$ cat src/rtl/uart_pkg.sv
// Shared types and helpers for the UART transmit path.
// The parity feature is selected by the UART_TX_PARITY_EN macro in uart_tx_stream.
package uart_pkg;

    localparam int unsigned UART_DATA_BITS = 8;
    localparam int unsigned UART_BIT_IDX_W = $clog2(UART_DATA_BITS);

    typedef logic [UART_DATA_BITS-1:0] uart_byte_t;

    typedef enum logic [2:0] {
        IDLE,
        START,
        DATA,
        PARITY,
        STOP
    } uart_tx_state_t;

    // Bit period in clocks, truncated.
    function automatic int unsigned clks_per_bit(input int unsigned clock_hz,
                                                 input int unsigned baud);
        return clock_hz / baud;
    endfunction

endpackage

$ cat src/rtl/uart_tx_stream_if.sv
// VALID/READY byte stream feeding the UART transmitter.
interface uart_tx_stream_if;

    logic                  input_valid;
    logic                  input_ready;
    uart_pkg::uart_byte_t  input_data;

    modport master (
        output input_valid,
        output input_data,
        input  input_ready
    );

    modport slave (
        input  input_valid,
        input  input_data,
        output input_ready
    );

endinterface

$ cat src/rtl/uart_baud_counter.sv
// Bit-period counter: tick marks the last clock of each bit period.
module uart_baud_counter #(
    parameter int unsigned CLKS_PER_BIT = 234
) (
    input  logic clock,
    input  logic reset,
    input  logic clear,
    input  logic enable,
    output logic tick
);

    localparam int unsigned CNT_W = $clog2(CLKS_PER_BIT);
    localparam logic [CNT_W-1:0] CNT_LAST = CNT_W'(CLKS_PER_BIT - 1);

    logic [CNT_W-1:0] count_q;
    logic [CNT_W-1:0] count_d;

    assign tick = enable && (count_q == CNT_LAST);

    // Wraps on tick so successive bits stay exactly CLKS_PER_BIT apart.
    always_comb begin
        count_d = count_q;
        if (clear) begin
            count_d = '0;
        end else if (enable) begin
            if (count_q == CNT_LAST) begin
                count_d = '0;
            end else begin
                count_d = count_q + CNT_W'(1);
            end
        end
    end

    always_ff @(posedge clock or posedge reset) begin
        if (reset) begin
            count_q <= '0;
        end else begin
            count_q <= count_d;
        end
    end

endmodule

$ cat src/rtl/uart_tx_stream.sv
// UART transmitter (8N1/8N2) with a VALID/READY byte input.
// Define UART_TX_PARITY_EN to insert an even/odd parity bit after the data bits.
module uart_tx_stream
    import uart_pkg::*;
#(
    parameter int unsigned CLOCK_HZ   = 27_000_000,
    parameter int unsigned BAUD_RATE  = 115_200,
    parameter int unsigned STOP_BITS  = 1,
    parameter int unsigned PARITY_ODD = 0
) (
    input  logic             clock,
    input  logic             reset,
    uart_tx_stream_if.slave  in_if,
    output logic             txd,
    output logic             busy
);

    localparam int unsigned CLKS_PER_BIT = clks_per_bit(CLOCK_HZ, BAUD_RATE);
    localparam logic [UART_BIT_IDX_W-1:0] DATA_LAST = UART_BIT_IDX_W'(UART_DATA_BITS - 1);
    localparam logic [UART_BIT_IDX_W-1:0] STOP_LAST = UART_BIT_IDX_W'(STOP_BITS - 1);

    if (CLKS_PER_BIT < 2) begin : g_bad_clks_per_bit
        $error("uart_tx_stream: CLOCK_HZ / BAUD_RATE must be at least 2");
    end
    if ((STOP_BITS < 1) || (STOP_BITS > 2)) begin : g_bad_stop_bits
        $error("uart_tx_stream: STOP_BITS must be 1 or 2");
    end
    if (PARITY_ODD > 1) begin : g_bad_parity_odd
        $error("uart_tx_stream: PARITY_ODD must be 0 or 1");
    end

    uart_tx_state_t                state_q;
    uart_tx_state_t                state_d;
    uart_byte_t                    shift_q;
    uart_byte_t                    shift_d;
    logic [UART_BIT_IDX_W-1:0]     bit_idx_q;
    logic [UART_BIT_IDX_W-1:0]     bit_idx_d;
    logic                          txd_q;
    logic                          txd_d;
    logic                          busy_q;
    logic                          busy_d;
    logic                          ready_q;
    logic                          ready_d;
`ifdef UART_TX_PARITY_EN
    logic                          parity_q;
    logic                          parity_d;
`endif

    logic handshake;
    logic tick;

    // Ready is a pure flop, so it never depends combinationally on input_valid.
    assign handshake         = in_if.input_valid && ready_q;
    assign in_if.input_ready = ready_q;
    assign txd               = txd_q;
    assign busy              = busy_q;

    uart_baud_counter #(
        .CLKS_PER_BIT (CLKS_PER_BIT)
    ) u_baud (
        .clock  (clock),
        .reset  (reset),
        .clear  (handshake),
        .enable (state_q != IDLE),
        .tick   (tick)
    );

    always_comb begin
        state_d   = state_q;
        shift_d   = shift_q;
        bit_idx_d = bit_idx_q;
        txd_d     = txd_q;
`ifdef UART_TX_PARITY_EN
        parity_d  = parity_q;
`endif

        unique case (state_q)
            IDLE: begin
                txd_d = 1'b1;
                if (handshake) begin
                    shift_d   = in_if.input_data;
                    bit_idx_d = '0;
                    txd_d     = 1'b0;
                    state_d   = START;
`ifdef UART_TX_PARITY_EN
                    parity_d  = (^in_if.input_data) ^ 1'(PARITY_ODD);
`endif
                end
            end

            START: begin
                if (tick) begin
                    txd_d   = shift_q[0];
                    state_d = DATA;
                end
            end

            // The next bit to send is always shift_q[1] before the shift lands.
            DATA: begin
                if (tick) begin
                    shift_d = shift_q >> 1;
                    if (bit_idx_q == DATA_LAST) begin
                        bit_idx_d = '0;
`ifdef UART_TX_PARITY_EN
                        txd_d     = parity_q;
                        state_d   = PARITY;
`else
                        txd_d     = 1'b1;
                        state_d   = STOP;
`endif
                    end else begin
                        bit_idx_d = bit_idx_q + UART_BIT_IDX_W'(1);
                        txd_d     = shift_q[1];
                    end
                end
            end

            PARITY: begin
`ifdef UART_TX_PARITY_EN
                if (tick) begin
                    txd_d   = 1'b1;
                    state_d = STOP;
                end
`else
                txd_d   = 1'b1;
                state_d = IDLE;
`endif
            end

            // bit_idx counts stop-bit periods here.
            STOP: begin
                if (tick) begin
                    if (bit_idx_q == STOP_LAST) begin
                        bit_idx_d = '0;
                        txd_d     = 1'b1;
                        state_d   = IDLE;
                    end else begin
                        bit_idx_d = bit_idx_q + UART_BIT_IDX_W'(1);
                    end
                end
            end

            default: begin
                txd_d   = 1'b1;
                state_d = IDLE;
            end
        endcase

        ready_d = (state_d == IDLE);
        busy_d  = (state_d != IDLE);
    end

    always_ff @(posedge clock or posedge reset) begin
        if (reset) begin
            state_q   <= IDLE;
            shift_q   <= '0;
            bit_idx_q <= '0;
            txd_q     <= 1'b1;
            busy_q    <= 1'b0;
            ready_q   <= 1'b0;
`ifdef UART_TX_PARITY_EN
            parity_q  <= 1'b0;
`endif
        end else begin
            state_q   <= state_d;
            shift_q   <= shift_d;
            bit_idx_q <= bit_idx_d;
            txd_q     <= txd_d;
            busy_q    <= busy_d;
            ready_q   <= ready_d;
`ifdef UART_TX_PARITY_EN
            parity_q  <= parity_d;
`endif
        end
    end

endmodule

$ cat src/flat_wrapper.sv
// flat-port wrapper written by rule: the top's interface ports become plain ports
module uart_tx_stream_flat import uart_pkg::*;
#(
    parameter int unsigned CLOCK_HZ   = 27_000_000,
    parameter int unsigned BAUD_RATE  = 115_200,
    parameter int unsigned STOP_BITS  = 1,
    parameter int unsigned PARITY_ODD = 0
)
  (clock, reset, txd, busy, in_if_input_valid, in_if_input_data, in_if_input_ready);
  uart_tx_stream_if in_if_i ();
  input  logic clock;
  input  logic reset;
  output logic txd;
  output logic busy;
  input wire logic [$bits(in_if_i.input_valid)-1:0] in_if_input_valid;
  input wire logic [$bits(in_if_i.input_data)-1:0] in_if_input_data;
  output wire logic [$bits(in_if_i.input_ready)-1:0] in_if_input_ready;
  assign in_if_i.input_valid = in_if_input_valid;
  assign in_if_i.input_data = in_if_input_data;
  assign in_if_input_ready = in_if_i.input_ready;
  uart_tx_stream #(.CLOCK_HZ(CLOCK_HZ), .BAUD_RATE(BAUD_RATE), .STOP_BITS(STOP_BITS), .PARITY_ODD(PARITY_ODD)) u_core (.clock(clock), .reset(reset), .in_if(in_if_i), .txd(txd), .busy(busy));
endmodule
$ cat config.mk
export PLATFORM = asap7
export DESIGN_NAME = uart_tx_stream_flat
export DESIGN_NICKNAME = d
export VERILOG_FILES = /design/src/rtl/uart_pkg.sv /design/src/rtl/uart_tx_stream_if.sv /design/src/rtl/uart_baud_counter.sv /design/src/rtl/uart_tx_stream.sv /design/src/flat_wrapper.sv
export SDC_FILE = /design/constraint.sdc
export NUM_CORES = 1
export LEC_CHECK = 0
export ABC_AREA = 1
export BUFFER_PORTS_ARGS = -buffer_cell BUFx3_ASAP7_75t_R
export CAP_MARGIN = 40
export CELL_PAD_IN_SITES_DETAIL_PLACEMENT = 1
export CELL_PAD_IN_SITES_GLOBAL_PLACEMENT = 1
export CORE_UTILIZATION = 48
export CORNER = TC
export CTS_CLUSTER_DIAMETER = 20
export DETAILED_ROUTE_END_ITERATION = 8
export PLACE_DENSITY = 0.84
export SYNTH_ARGS = -nofsm -noshare
export SYNTH_HDL_FRONTEND = slang
export SYNTH_SLANG_ARGS = --single-unit
$ cat constraint.sdc
# times in ps, capacitances in fF
create_clock -name clock -period 256 [get_ports clock]
set_input_delay 38.4 -clock clock [delete_from_list [all_inputs] [get_ports clock]]
set_output_delay 38.4 -clock clock [all_outputs]
set_load 0.5 [all_outputs]
==> results.md, run 1 <==
Die:
- The floorplan has 26 rows.
- The width of the die is about 9.2 um.
- The initial utilization of the core area, before any placement, comes to 0.494.
- After floorplanning, the core was sized to cover about 50 um2.
- The I/O pin count is 14.
- The die is 9.18 um tall.
- The floorplan step defined a die boundary enclosing about 84 um2.

Power and ir drop:
- The power density over the cells is between 15,000 and 20,000 nW/um2.
- Across the VDD grid, the largest voltage drop is around 3600 uV.
- The leakage power is roughly 0.022 uW.

Synth:
- Each instance of the synthesized netlist takes up on average approximately 0.14 um2.
- The number of unique standard cell types used by synthesis is 23.
- The count of warnings emitted by yosys is 1.
- Synthesis inferred 25 register bits.
- The area of the mapped netlist is 24.7 um2.
- The sequential cell area fraction in the yosys report is 0.383.
- The instance count of the mapped netlist is about 180.

Critical path:
- The largest stage delay on the critical path is ~80 ps.
- The number of buffers and inverters on the critical path is 1.
- At the worst endpoint, the arrival time is 284 ps.
- The family with the most delay on the worst path is simple AND/OR/NAND/NOR gates.
- The maximum fanout along the worst path is 4.
- The nature of the critical path endpoint is a flop.
- The cell count of the worst reg-to-reg path is 6.
- The worst setup path is of the flop to flop kind.
- The launching instance or port of the critical path is u_core.u_baud.count_q[1]$_DFFE_PP0P_.
- The worst register-to-register path begins at u_core.u_baud.count_q[1]$_DFFE_PP0P_.
- The slowest stage cell on the critical path is DFFASRHQNx1.
- The capture point of the worst path is u_core.u_baud.count_q[7]$_DFFE_PP0P_.
- The end of the worst register-to-register path is u_core.u_baud.count_q[7]$_DFFE_PP0P_.
- For the worst setup path, the data required time is 294 ps.
- Across all register-to-register paths, the minimum setup slack is 9 ps.
- In this design, the critical path's most frequently occurring cell is NOR2x1.
- Walking the worst path, the cells encountered are BUFx3 > NOR2x1 > AND3x1 > NAND3x1 > AND2x2 > NOR2x1.
- The kind of launch point of the worst setup path is a flop.
- Counting buffers and inverters, the worst setup path is 6 cells deep.

GRT:
- Entering global routing, the biggest net connects 16 pins.
- In this run the most used layer during global routing was M3.
- The number of global-route vias before repair is ~1,700.
- The wire length of the first global-routing pass is approximately 780 um.
- The sum of overflow across all layers after global routing is 0.
- The global routing M3 resource utilization is 0.155.
- The M2 track demand over resource is 0.147.
- The M4 demand-to-capacity share in global routing is 0.0187.
- In the global route stage, overall resource usage came out at 0.0714.

Status:
- The flow ran to the end, and the final reports show no timing, DRC or antenna violations.

Hold path:
- The startpoint identified for the worst hold timing path is in_if_input_data[7].
- The path class of the lowest-slack min-delay path is input port to flop.

Drt:
- The wire length after detailed routing is about 470 um.
- After detailed routing, the number of vias per cell comes to around 5.8.
- The detailed router finished its first iteration with 47 violations.
- The remaining design rule violation count is 0.
- After detailed routing, the average wire length per cell comes to 1.62 um.
- The length of the first detailed-routing pass in iterations is 3.
- The detailed router placed approximately 1,700 vias in this run.
- The count of nets left with antenna violations once routing finished came out at 0.

Timing:
- The max-slew violation count came to 0.
- On the final layout, the worst clock skew is about 6.4 ps.
- Dividing the final minimum period by the clock period gives 0.964.
- Setup repair after global routing left no endpoint under its margin.
- The number of hold violations in the final report is 0.
- Setup violations remaining at the end of the flow were counted as 0.
- For the pin with the worst max-slew slack, the measured transition is approximately 100 ps.
- The maximum achievable frequency is roughly 4100 MHz.
- In the final timing run, aggregate negative setup slack is 0 ps.
- Setup slack on the critical path of the routed design comes to roughly 9.3 ps.
- Subtracting the final worst setup slack from the clock period gives about 250 ps.
- In this run the tightest slew margin relative to its limit is 0.679.

CTS:
- The maximum number of buffers from clock root to sink is 2.
- The clock root buffer is BUFx2.
- Clock tree synthesis found a total of 25 sinks.
- The number of clock buffers added by TritonCTS is 3.
- The H-tree depth is 1.
- Clock-pin slew was measured on the worst setup and hold paths at 44 ps.
- The clock insertion delay at the later pin of the skew report is 52 ps.
- TritonCTS built the clock tree.

Finish:
- The most frequent standard cell in the layout excluding fill and tap cells is BUFx3.
- The top cell types in the final layout, fill and taps aside, are BUFx3 (28), OAI21x1 (25), DFFASRHQNx1 (25), TIEHIx1 (25), NOR2x1 (21).
- In the final layout, the share of cells above drive strength 1 is 0.288.
- The end-of-flow core utilization is 0.598.
- The antenna diode instance count is 0.
- The post-layout instance count excluding filler cells is approximately 290.
- The net total in the final layout is 248.
- The area added between synthesis and finish is 21.0%.

Placement:
- At the placement stage, the worst setup path has a slack of around 7.5 ps.
- The number of placed instances with taps included is between 200 and 300.
- The estimated wirelength of the detail-placed design is ~390 um.
- The count of buffers added on input and output ports is 13.
- The final weighted congestion in routability-driven placement is roughly 0.58.

Run:
- Max-cap violations in this run came to 0.
==> how the worst min path moves through the flow <==
stage | to | cells after the start
after global placement | u_core.u_baud.count_q[1]$_DFFE_PP0P_ | 2
after detailed placement | u_core.u_baud.count_q[3]$_DFFE_PP0P_ | 2
after floorplan | u_core.shift_q[7]$_DFFE_PP0P_ | 2
after CTS | u_core.shift_q[7]$_DFFE_PP0P_ | 3
after global routing | u_core.shift_q[7]$_DFFE_PP0P_ | 3
final | u_core.shift_q[7]$_DFFE_PP0P_ | 3
==> layout make-up <==
cell class              count  area [um2]
repair buffers             31        2.81
tie cells                  25        1.09
clock buffers               4       0.292
inverters                  23        1.11
well taps                  52        1.52
fillers                   366        20.1
multi-input cells         128        13.6
flip-flops and latches     25        9.48
==> metrics by stage <==
stage	hold slack (ps)	total power, uW	area [um2]
CTS	0.522	462	29.8
floorplan	47.2	352	25.8
global route	0.392	478	29.9
detailed placement	62.5	413	29.4
finish	1.44	461	29.9
global placement	62.5	405	29.4
==> repair_timing <==
action / CTS / global route
setup endpoints to repair: 0 / 7
hold buffers: 1 / 0
resized for setup: 0 / 1
setup buffers: 0 / 1
endpoints found under the hold margin: 4 / 0
==> cells by family after synthesis <==
group | share of synthesized area
compound gates | 0.232
xor+xnor | 0.00649
buf+inv | 0.0660
flops | 0.383
other cells | 0.00177
simple gates | 0.311
==> registers in the layout, summed over array words and instances, names as in the netlist <==
signal	flops
u_core.u_baud.count_q	8
u_core.bit_idx_q	3
u_core.in_if.input_ready	1
u_core.shift_q	8
u_core.state_q	3
u_core.txd	1
u_core.busy	1
==> tightest hold or removal path, delay by kind of cell <==
| kind | cells | cell delay [ps] |
|---|---|---|
| compound gates | 1 | 10 |
| simple gates | 1 | 13 |
| buf+inv | 1 | 14 |
==> synth_stat cells <==
cell         count  share of area
OA21x2           3          0.012
AND2x2           6          0.021
NOR3x1           1         0.0065
DFFASRHQNx1     25           0.38
TIEHIx1          1         0.0018
AND2x4           1         0.0059
AO21x1          19          0.067
OR3x1            4          0.014
OAI21x1         25           0.12
NAND2x2          9          0.053
AND3x1           4          0.014
NAND2x1         15          0.053
BUFx12f          2          0.021
AOI22x1          1         0.0059
INVx2            7          0.017
AND3x2           2         0.0083
XOR2x2           1         0.0065
AOI21x1          5          0.024
NOR2x1          22          0.078
NOR2x2           3          0.018
AO32x1           1         0.0047
INVx1           16          0.028
NAND3x1          6          0.039
==> routing by layer <==
layer  routed length, um  vias up
M1                     -      673
M2                   176      936
M3                   255       48
M4                    22       13
M5                    12        0
M6                     0        0
M7                     0        -
==> power by group <==
| group | total, uW | leakage [uW] | internal (uW) | switching [uW] |
|---|---|---|---|---|
| combinational | 231 | 0.0180 | 105 | 126 |
| sequential | 179 | 0.00407 | 149 | 29.4 |
| clock | 51.0 | 0.000273 | 16.0 | 35.0 |
No activity file was read; power rests on OpenSTA's default activity.
==> inputs of run 2 (changes only) <==
CORE_UTILIZATION = 37   (was 48)
PLACE_DENSITY = 0.69   (was 0.84)
==> results.md, run 2 (synthesis results as in run 1) <==
Status:
- Result of the run: complete, no violations (unchanged).

Power and ir drop:
- The largest voltage drop on the vdd net was 2690 uV (was 3590 uV).
- The leakage power is 0.0228 uW (was 0.0224 uW).
- The power consumption came to 457 uW (was 461 uW).
- The power density over the cells came to 15,100 nW/um2 (was 15,400 nW/um2).

CTS:
- The clock tree from TritonCTS was built (unchanged).
- The clock insertion delay at the later pin of the skew report is 51 ps (was 52 ps).
- The clock sink count was 25 (unchanged).
- The clock root buffer is BUFx2 (unchanged).
- The total CTS buffers was 3 (unchanged).
- The H-tree depth is 1 (unchanged).
- The maximum number of buffers from clock root to sink was 2 (unchanged).
- The clock transition at the registers of the reported paths is 43 ps (was 44 ps).

Critical path:
- The worst endpoint required time is 291 ps (was 294 ps).
- The slowest stage cell on the critical path was DFFASRHQNx1 (unchanged).
- The worst path buffer plus inverter count came to 1 (unchanged).
- Critical Path, Cell by Cell: BUFx3 > NOR2x1 > AND3x1 > NAND3x1 > AND2x2 > NOR2x1 (unchanged).
- The endpoint arrival time on the critical path is 283 ps (was 284 ps).
- The family with the most delay on the worst path is simple AND/OR/NAND/NOR gates (unchanged).
- The maximum fanout along the worst path was 4 (unchanged).
- The kind of launch point of the worst setup path is a flop (unchanged).
- The largest stage delay on the critical path came to 80 ps (was 79 ps).
- The path type of the worst setup path is flop to flop (unchanged).
- The critical path's most frequent cell is NOR2x1 (unchanged).
- The nature of the critical path endpoint is a flop (unchanged).

GRT:
- The total track usage came to 0.0619 (was 0.0714).
- The sum of overflow across all layers after global routing came to 0 (unchanged).
- The wire length of the first global-routing pass is 803 um (was 776 um).
- The largest net degree at the start of global routing came to 26 (was 16).
- The number of global-route vias before repair was 1,764 (was 1,702).

Finish:
- The post-layout instance count excluding filler cells came to 296 (was 288).
- The register area is 9.48 um2 (unchanged).
- The most frequent standard cell in the layout excluding fill and tap cells is BUFx3 (unchanged).
- The net total in the final layout is 250 (was 248).
- The area of combinational cells with multiple inputs is 13.7 um2 (was 13.6 um2).
- The number of fill cells in the layout is 429 (was 366).
- Biggest regs: u_core.shift_q (8), u_core.u_baud.count_q (8) (unchanged).
- The antenna diode instance count is 0 (unchanged).
- The area added between synthesis and finish was 22.5% (was 21.0%).
- The final non-filler cell area is 30.3 um2 (was 29.9 um2).
- The share of cells above drive strength 1 is 0.294 (was 0.288).
- Most frequent cells in the layout: BUFx3 (31), OAI21x1 (25), DFFASRHQNx1 (25), TIEHIx1 (25), NOR2x1 (21) (was BUFx3 (28), OAI21x1 (25), DFFASRHQNx1 (25), TIEHIx1 (25), NOR2x1 (21)).

Timing:
- The setup TNS was 0 ps (unchanged).
- The slew at the pin closest to its max-slew limit is 83.1 ps (was 103 ps).
- The setup clock skew after layout came to 4.82 ps (was 6.41 ps).
- The number of hold violations in the final report came to 0 (unchanged).
- The worst slew slack as a fraction of its limit is 0.740 (was 0.679).
- The max-slew violation count is 0 (unchanged).
- The share of the clock period used by the worst path after layout is 0.971 (was 0.964).
- RSZ-0062 raised after global routing: no (unchanged).
- The final critical path time including I/O delays and setup is 249 ps (was 247 ps).
- The maximum achievable frequency is 4020 MHz (was 4050 MHz).
- The final setup violation count is 0 (unchanged).

Die:
- The full die area is 104 um2 (was 84.2 um2).
- The initial core utilization is 0.390 (was 0.494).
- The I/O pin count is 14 (unchanged).
- The height of the die is 10.2 um (was 9.18 um).
- The floorplan row count is 29 (was 26).
- The floorplan core area came to 63.4 um2 (was 50.0 um2).
- The width of the die was 10.2 um (was 9.18 um).

Placement:
- The post-placement cell area is 29.5 um2 (was 29.4 um2).
- The quantity of I/O buffers inserted on ports was 13 (unchanged).
- The number of placed instances with taps included is 288 (was 282).
- The estimated wirelength of the detail-placed design is 379 um (was 386 um).
- The final weighted congestion in routability-driven placement is 0.506 (was 0.577).

Hold path:
- The path class of the lowest-slack min-delay path is input port to asynchronous set/reset pin (was input port to flop).

Drt:
- The average wire per standard cell is 1.60 um (was 1.62 um).
- The violation count after the first detailed-routing iteration came to 23 (was 47).
- The remaining design rule violation count was 0 (unchanged).
- The count of nets left with antenna violations after detail routing is 0 (unchanged).
- The detailed-routed wire length on M4 is 22 um (unchanged).
- The M3 routed wirelength is 247 um (was 255 um).
- The total routed wire length on the M2 layer is 191 um (was 176 um).
- The total via count in the routed design is 1,706 (was 1,670).
- The length of the first detailed-routing pass in iterations was 3 (unchanged).
- The wire length after detailed routing was 473 um (was 466 um).
- The via count normalized by instance count came to 5.76 (was 5.80).

Run:
- The number of max-cap violations is 0 (unchanged).
==> run 2: changes by cell type in the layout (fill, tap and decap cells not counted) <==
cell and change:
AND2x4 +1, BUFx6f -1, AND2x2 -1, BUFx3 +3
==> run 2: worst paths after layout <==
path                                                           start                              endpoint  slack [ps]  cells after the start
worst min register to register                u_core.txd$_DFFE_PP1P_                u_core.txd$_DFFE_PP1P_          66                      3
max in group asynchronous                                      reset                u_core.txd$_DFFE_PP1P_         195                      3
worst min-delay path                                           reset  u_core.u_baud.count_q[4]$_DFFE_PP0P_           7                      3
min in group clock                               in_if_input_data[6]         u_core.shift_q[6]$_DFFE_PP0P_          14                      4
worst max-delay path            u_core.u_baud.count_q[1]$_DFFE_PP0P_  u_core.u_baud.count_q[7]$_DFFE_PP0P_           7                      6
worst max register to register  u_core.u_baud.count_q[1]$_DFFE_PP0P_  u_core.u_baud.count_q[7]$_DFFE_PP0P_           7                      6
==> run 2: metrics by stage <==
step | hold WS, ps | utilization | setup WS, ps
floorplan | 47.2 | - | 11.6
global placement | 64.0 | 0.466 | 6.10
detailed placement | 64.7 | 0.466 | 3.49
CTS | 8.46 | 0.472 | 4.40
global route | 6.20 | 0.477 | 1.29
finish | 7.30 | 0.477 | 7.34
==> run 2: tightest hold or removal path: stages <==
cell and delay (ps):
BUFx3 14, INVx1 7, BUFx3 39
==> run 2: metal layers <==
metal	global-route usage	part of all wire
M3	0.132	0.52
M4	0.0121	0.047
M7	0	0
M2	0.135	0.40
M5	0.0202	0.027
M6	0	0
==> run 2: layout make-up <==
| cell class | count | share of cell area |
|---|---|---|
| clock buffers | 4 | 0.00963 |
| tie cells | 25 | 0.0361 |
| flip-flops and latches | 25 | 0.313 |
| multi-input cells | 128 | 0.452 |
| repair buffers | 33 | 0.0968 |
| inverters | 23 | 0.0366 |
| well taps | 58 | 0.0558 |
==> run 2: where the power goes <==
part / switching [uW] / leakage (uW) / total, uW / internal, uW
Combinational: 124 / 0.0184 / 229 / 106
Sequential: 28.0 / 0.00407 / 177 / 149
Clock: 34.7 / 0.000273 / 50.7 / 16.0
==> run 2: what timing repair did <==
action	CTS	global route
gates resized for setup	1	1
hold buffers	1	0
setup buffers	0	3
setup endpoints to repair	1	9
gates cloned	0	0
pin swaps	0	1
hold endpoints to repair	1	0
==> inputs of run 3 (changes only) <==
REMOVE_ABC_BUFFERS = 1   (was not set)
==> results.md, run 3 (synthesis results as in run 1) <==
Hold path:
- The path class of the lowest-slack min-delay path is input port to flop (was input port to asynchronous set/reset pin).
- In this run the most critical hold path is launched from in_if_input_data[6].
- The path with the worst hold slack has its endpoint at u_core.shift_q[6]$_DFFE_PP0P_.
- Along the worst hold path, the cell count comes to 4.

Die:
- The height of the die was 10.2 um (unchanged).
- The floorplan core area is 63.4 um2 (unchanged).
- The floorplan row count is 29 (unchanged).
- The width of the die came to 10.2 um (unchanged).
- The full die area is 104 um2 (unchanged).
- The initial core utilization is 0.390 (unchanged).
- The I/O pin count is 14 (unchanged).

Power and ir drop:
- The logic gate share of total power is 0.493 (was 0.501).
- The sequential fraction of design power is 0.369 (was 0.388).
- The clock network fraction of design power is 0.137 (was 0.111).
- The largest voltage drop on the vdd net is 3690 uV (was 2690 uV).
- The power consumption came to 478 uW (was 457 uW).
- The leakage power is 0.0235 uW (was 0.0228 uW).
- The switching portion of total power is 0.396 (was 0.407).
- The internal power consumption was 288 uW (was 271 uW).
- The net load switching power is 189 uW (was 186 uW).
- The power density over the cells came to 15,500 nW/um2 (was 15,100 nW/um2).

Critical path:
- The nature of the critical path endpoint is a flop (unchanged).
- The maximum fanout along the worst path was 6 (was 4).
- The startpoint of the worst register-to-register path is u_core.u_baud.count_q[4]$_DFFE_PP0P_ (was u_core.u_baud.count_q[1]$_DFFE_PP0P_).
- The end of the worst register-to-register path is u_core.busy$_DFF_PP0_ (was u_core.u_baud.count_q[7]$_DFFE_PP0P_).
- The path type of the worst setup path was flop to flop (unchanged).
- The worst endpoint required time was 288 ps (was 291 ps).
- The slack of the worst reg-to-reg path is 8 ps (was 7 ps).
- The kind of launch point of the worst setup path is a flop (unchanged).
- The cell count of the worst reg-to-reg path is 7 (was 6).
- The endpoint arrival time on the critical path is 280 ps (was 283 ps).

Timing:
- The max-slew violation count is 0 (unchanged).
- The setup clock skew after layout came to 6.11 ps (was 4.82 ps).
- The slew at the pin closest to its max-slew limit is 60.7 ps (was 83.1 ps).
- The number of hold violations in the final report is 0 (unchanged).
- The final critical path time including I/O delays and setup is 248 ps (was 249 ps).
- RSZ-0062 raised after global routing: no (unchanged).
- The setup TNS is 0 ps (unchanged).
- The final setup violation count was 0 (unchanged).
- The worst slew slack as a fraction of its limit was 0.810 (was 0.740).
- The maximum achievable frequency is 4040 MHz (was 4020 MHz).
- The share of the clock period used by the worst path after layout came to 0.968 (was 0.971).

Status:
- Result of the run: complete, no violations (unchanged).

Finish:
- The area added between synthesis and finish is 24.5% (was 22.5%).
- Biggest regs: u_core.shift_q (8), u_core.u_baud.count_q (8) (unchanged).
- The end-of-flow core utilization came to 0.486 (was 0.477).
- The final non-filler cell area is 30.8 um2 (was 30.3 um2).
- The net total in the final layout is 253 (was 250).
- Most frequent cells in the layout: BUFx3 (33), OAI21x1 (25), DFFASRHQNx1 (25), TIEHIx1 (25), NOR2x1 (21) (was BUFx3 (31), OAI21x1 (25), DFFASRHQNx1 (25), TIEHIx1 (25), NOR2x1 (21)).
- The antenna diode instance count is 0 (unchanged).
- The most frequent standard cell in the layout excluding fill and tap cells was BUFx3 (unchanged).
- The share of cells above drive strength 1 was 0.311 (was 0.294).
- The number of fill cells in the layout is 448 (was 429).

Placement:
- The quantity of I/O buffers inserted on ports is 13 (unchanged).
- The estimated wirelength of the detail-placed design is 363 um (was 379 um).
- The post-placement cell area is 29.4 um2 (was 29.5 um2).
- The final weighted congestion in routability-driven placement came to 0.528 (was 0.506).

GRT:
- The wire length of the first global-routing pass is 779 um (was 803 um).
- The total track usage is 0.0601 (was 0.0619).
- The number of global-route vias before repair came to 1,723 (was 1,764).
- The largest net degree at the start of global routing is 26 (unchanged).
- The sum of overflow across all layers after global routing is 0 (unchanged).

Drt:
- The violation count after the first detailed-routing iteration came to 22 (was 23).
- The via count normalized by instance count is 5.73 (was 5.76).
- The count of nets left with antenna violations after detail routing came to 0 (unchanged).
- The average wire per standard cell is 1.53 um (was 1.60 um).
- The highest metal layer with signal wires is M5 (unchanged).
- The length of the first detailed-routing pass in iterations is 3 (unchanged).
- The detailed-routed wire length on M4 is 21 um (was 22 um).
- The total routed wire length on the M2 layer is 185 um (was 191 um).
- The remaining design rule violation count came to 0 (unchanged).
- The wire length after detailed routing is 457 um (was 473 um).
- The total via count in the routed design came to 1,713 (was 1,706).
- The M3 routed wirelength came to 238 um (was 247 um).

CTS:
- The clock tree from TritonCTS is built (unchanged).
- The clock sink count is 25 (unchanged).
- The total CTS buffers came to 3 (unchanged).
- The clock insertion delay at the later pin of the skew report is 52 ps (was 51 ps).
- The maximum number of buffers from clock root to sink is 2 (unchanged).
- The clock root buffer is BUFx2 (unchanged).
- The clock transition at the registers of the reported paths is 47 ps (was 43 ps).
- The H-tree depth was 1 (unchanged).

Run:
- The number of max-cap violations is 0 (unchanged).
[run 3: layout make-up]
class / count / area (um2) / area share
Sequential cell: 25 / 9.48 / 0.308
Multi-Input combinational cell: 128 / 13.8 / 0.449
Clock buffer: 4 / 0.423 / 0.0137
Tie cell: 25 / 1.09 / 0.0355
Timing Repair Buffer: 36 / 3.18 / 0.103
Tap cell: 58 / 1.69 / 0.0549
Inverter: 23 / 1.11 / 0.0360
[run 3: how the worst max path moves through the flow]
stage	to	start
after floorplan	u_core.bit_idx_q[0]$_DFFE_PP0P_	u_core.state_q[1]$_DFF_PP0_
after global placement	u_core.shift_q[1]$_DFFE_PP0P_	u_core.state_q[2]$_DFF_PP0_
after detailed placement	u_core.shift_q[1]$_DFFE_PP0P_	u_core.state_q[1]$_DFF_PP0_
after CTS	u_core.busy$_DFF_PP0_	u_core.u_baud.count_q[4]$_DFFE_PP0P_
after global routing	u_core.busy$_DFF_PP0_	u_core.u_baud.count_q[4]$_DFFE_PP0P_
final	u_core.busy$_DFF_PP0_	u_core.u_baud.count_q[4]$_DFFE_PP0P_
[run 3: metal layers]
layer  up-vias  global-route usage
M7           -                   0
M3          42               0.124
M1         683                   -
M6           0                   0
M2         973               0.136
M4          15              0.0141
M5           0              0.0176
[run 3: per-stage QoR]
step	instances	hold slack, ps	setup slack, ps
6_report	299	9.33	8.26
5_1_grt	299	6.77	0.322
4_1_cts	292	8.74	1.05
3_5_place_dp	286	63.6	6.89
3_3_place_gp	286	63.7	8.61
2_1_floorplan	201	47.2	-15.1
[run 3: power by group through the flow]
| stage | logic [uW] | clock network (uW) | registers [uW] |
|---|---|---|---|
| global placement | 218 | 0 | 181 |
| floorplan | 165 | 0 | 187 |
| CTS | 220 | 66.8 | 178 |
| global route | 249 | 70.0 | 179 |
| detailed placement | 219 | 0 | 181 |
| finish | 236 | 65.6 | 176 |
[run 3: repair_timing]
| action | in CTS | in global routing |
|---|---|---|
| gates resized for setup | 0 | 5 |
| setup buffers | 0 | 7 |
| hold buffers | 2 | 0 |
| hold endpoints to repair | 10 | 0 |
| endpoints found under the setup margin | 0 | 14 |
[run 3: worst max-delay path, cell delays in order (launching register included)]
cell	delay, ps
DFFASRHQNx1	70
BUFx3	25
NAND2x1	13
NOR2x1	15
NAND2x2	29
BUFx3	31
AOI21x1	18
NAND3x1	22
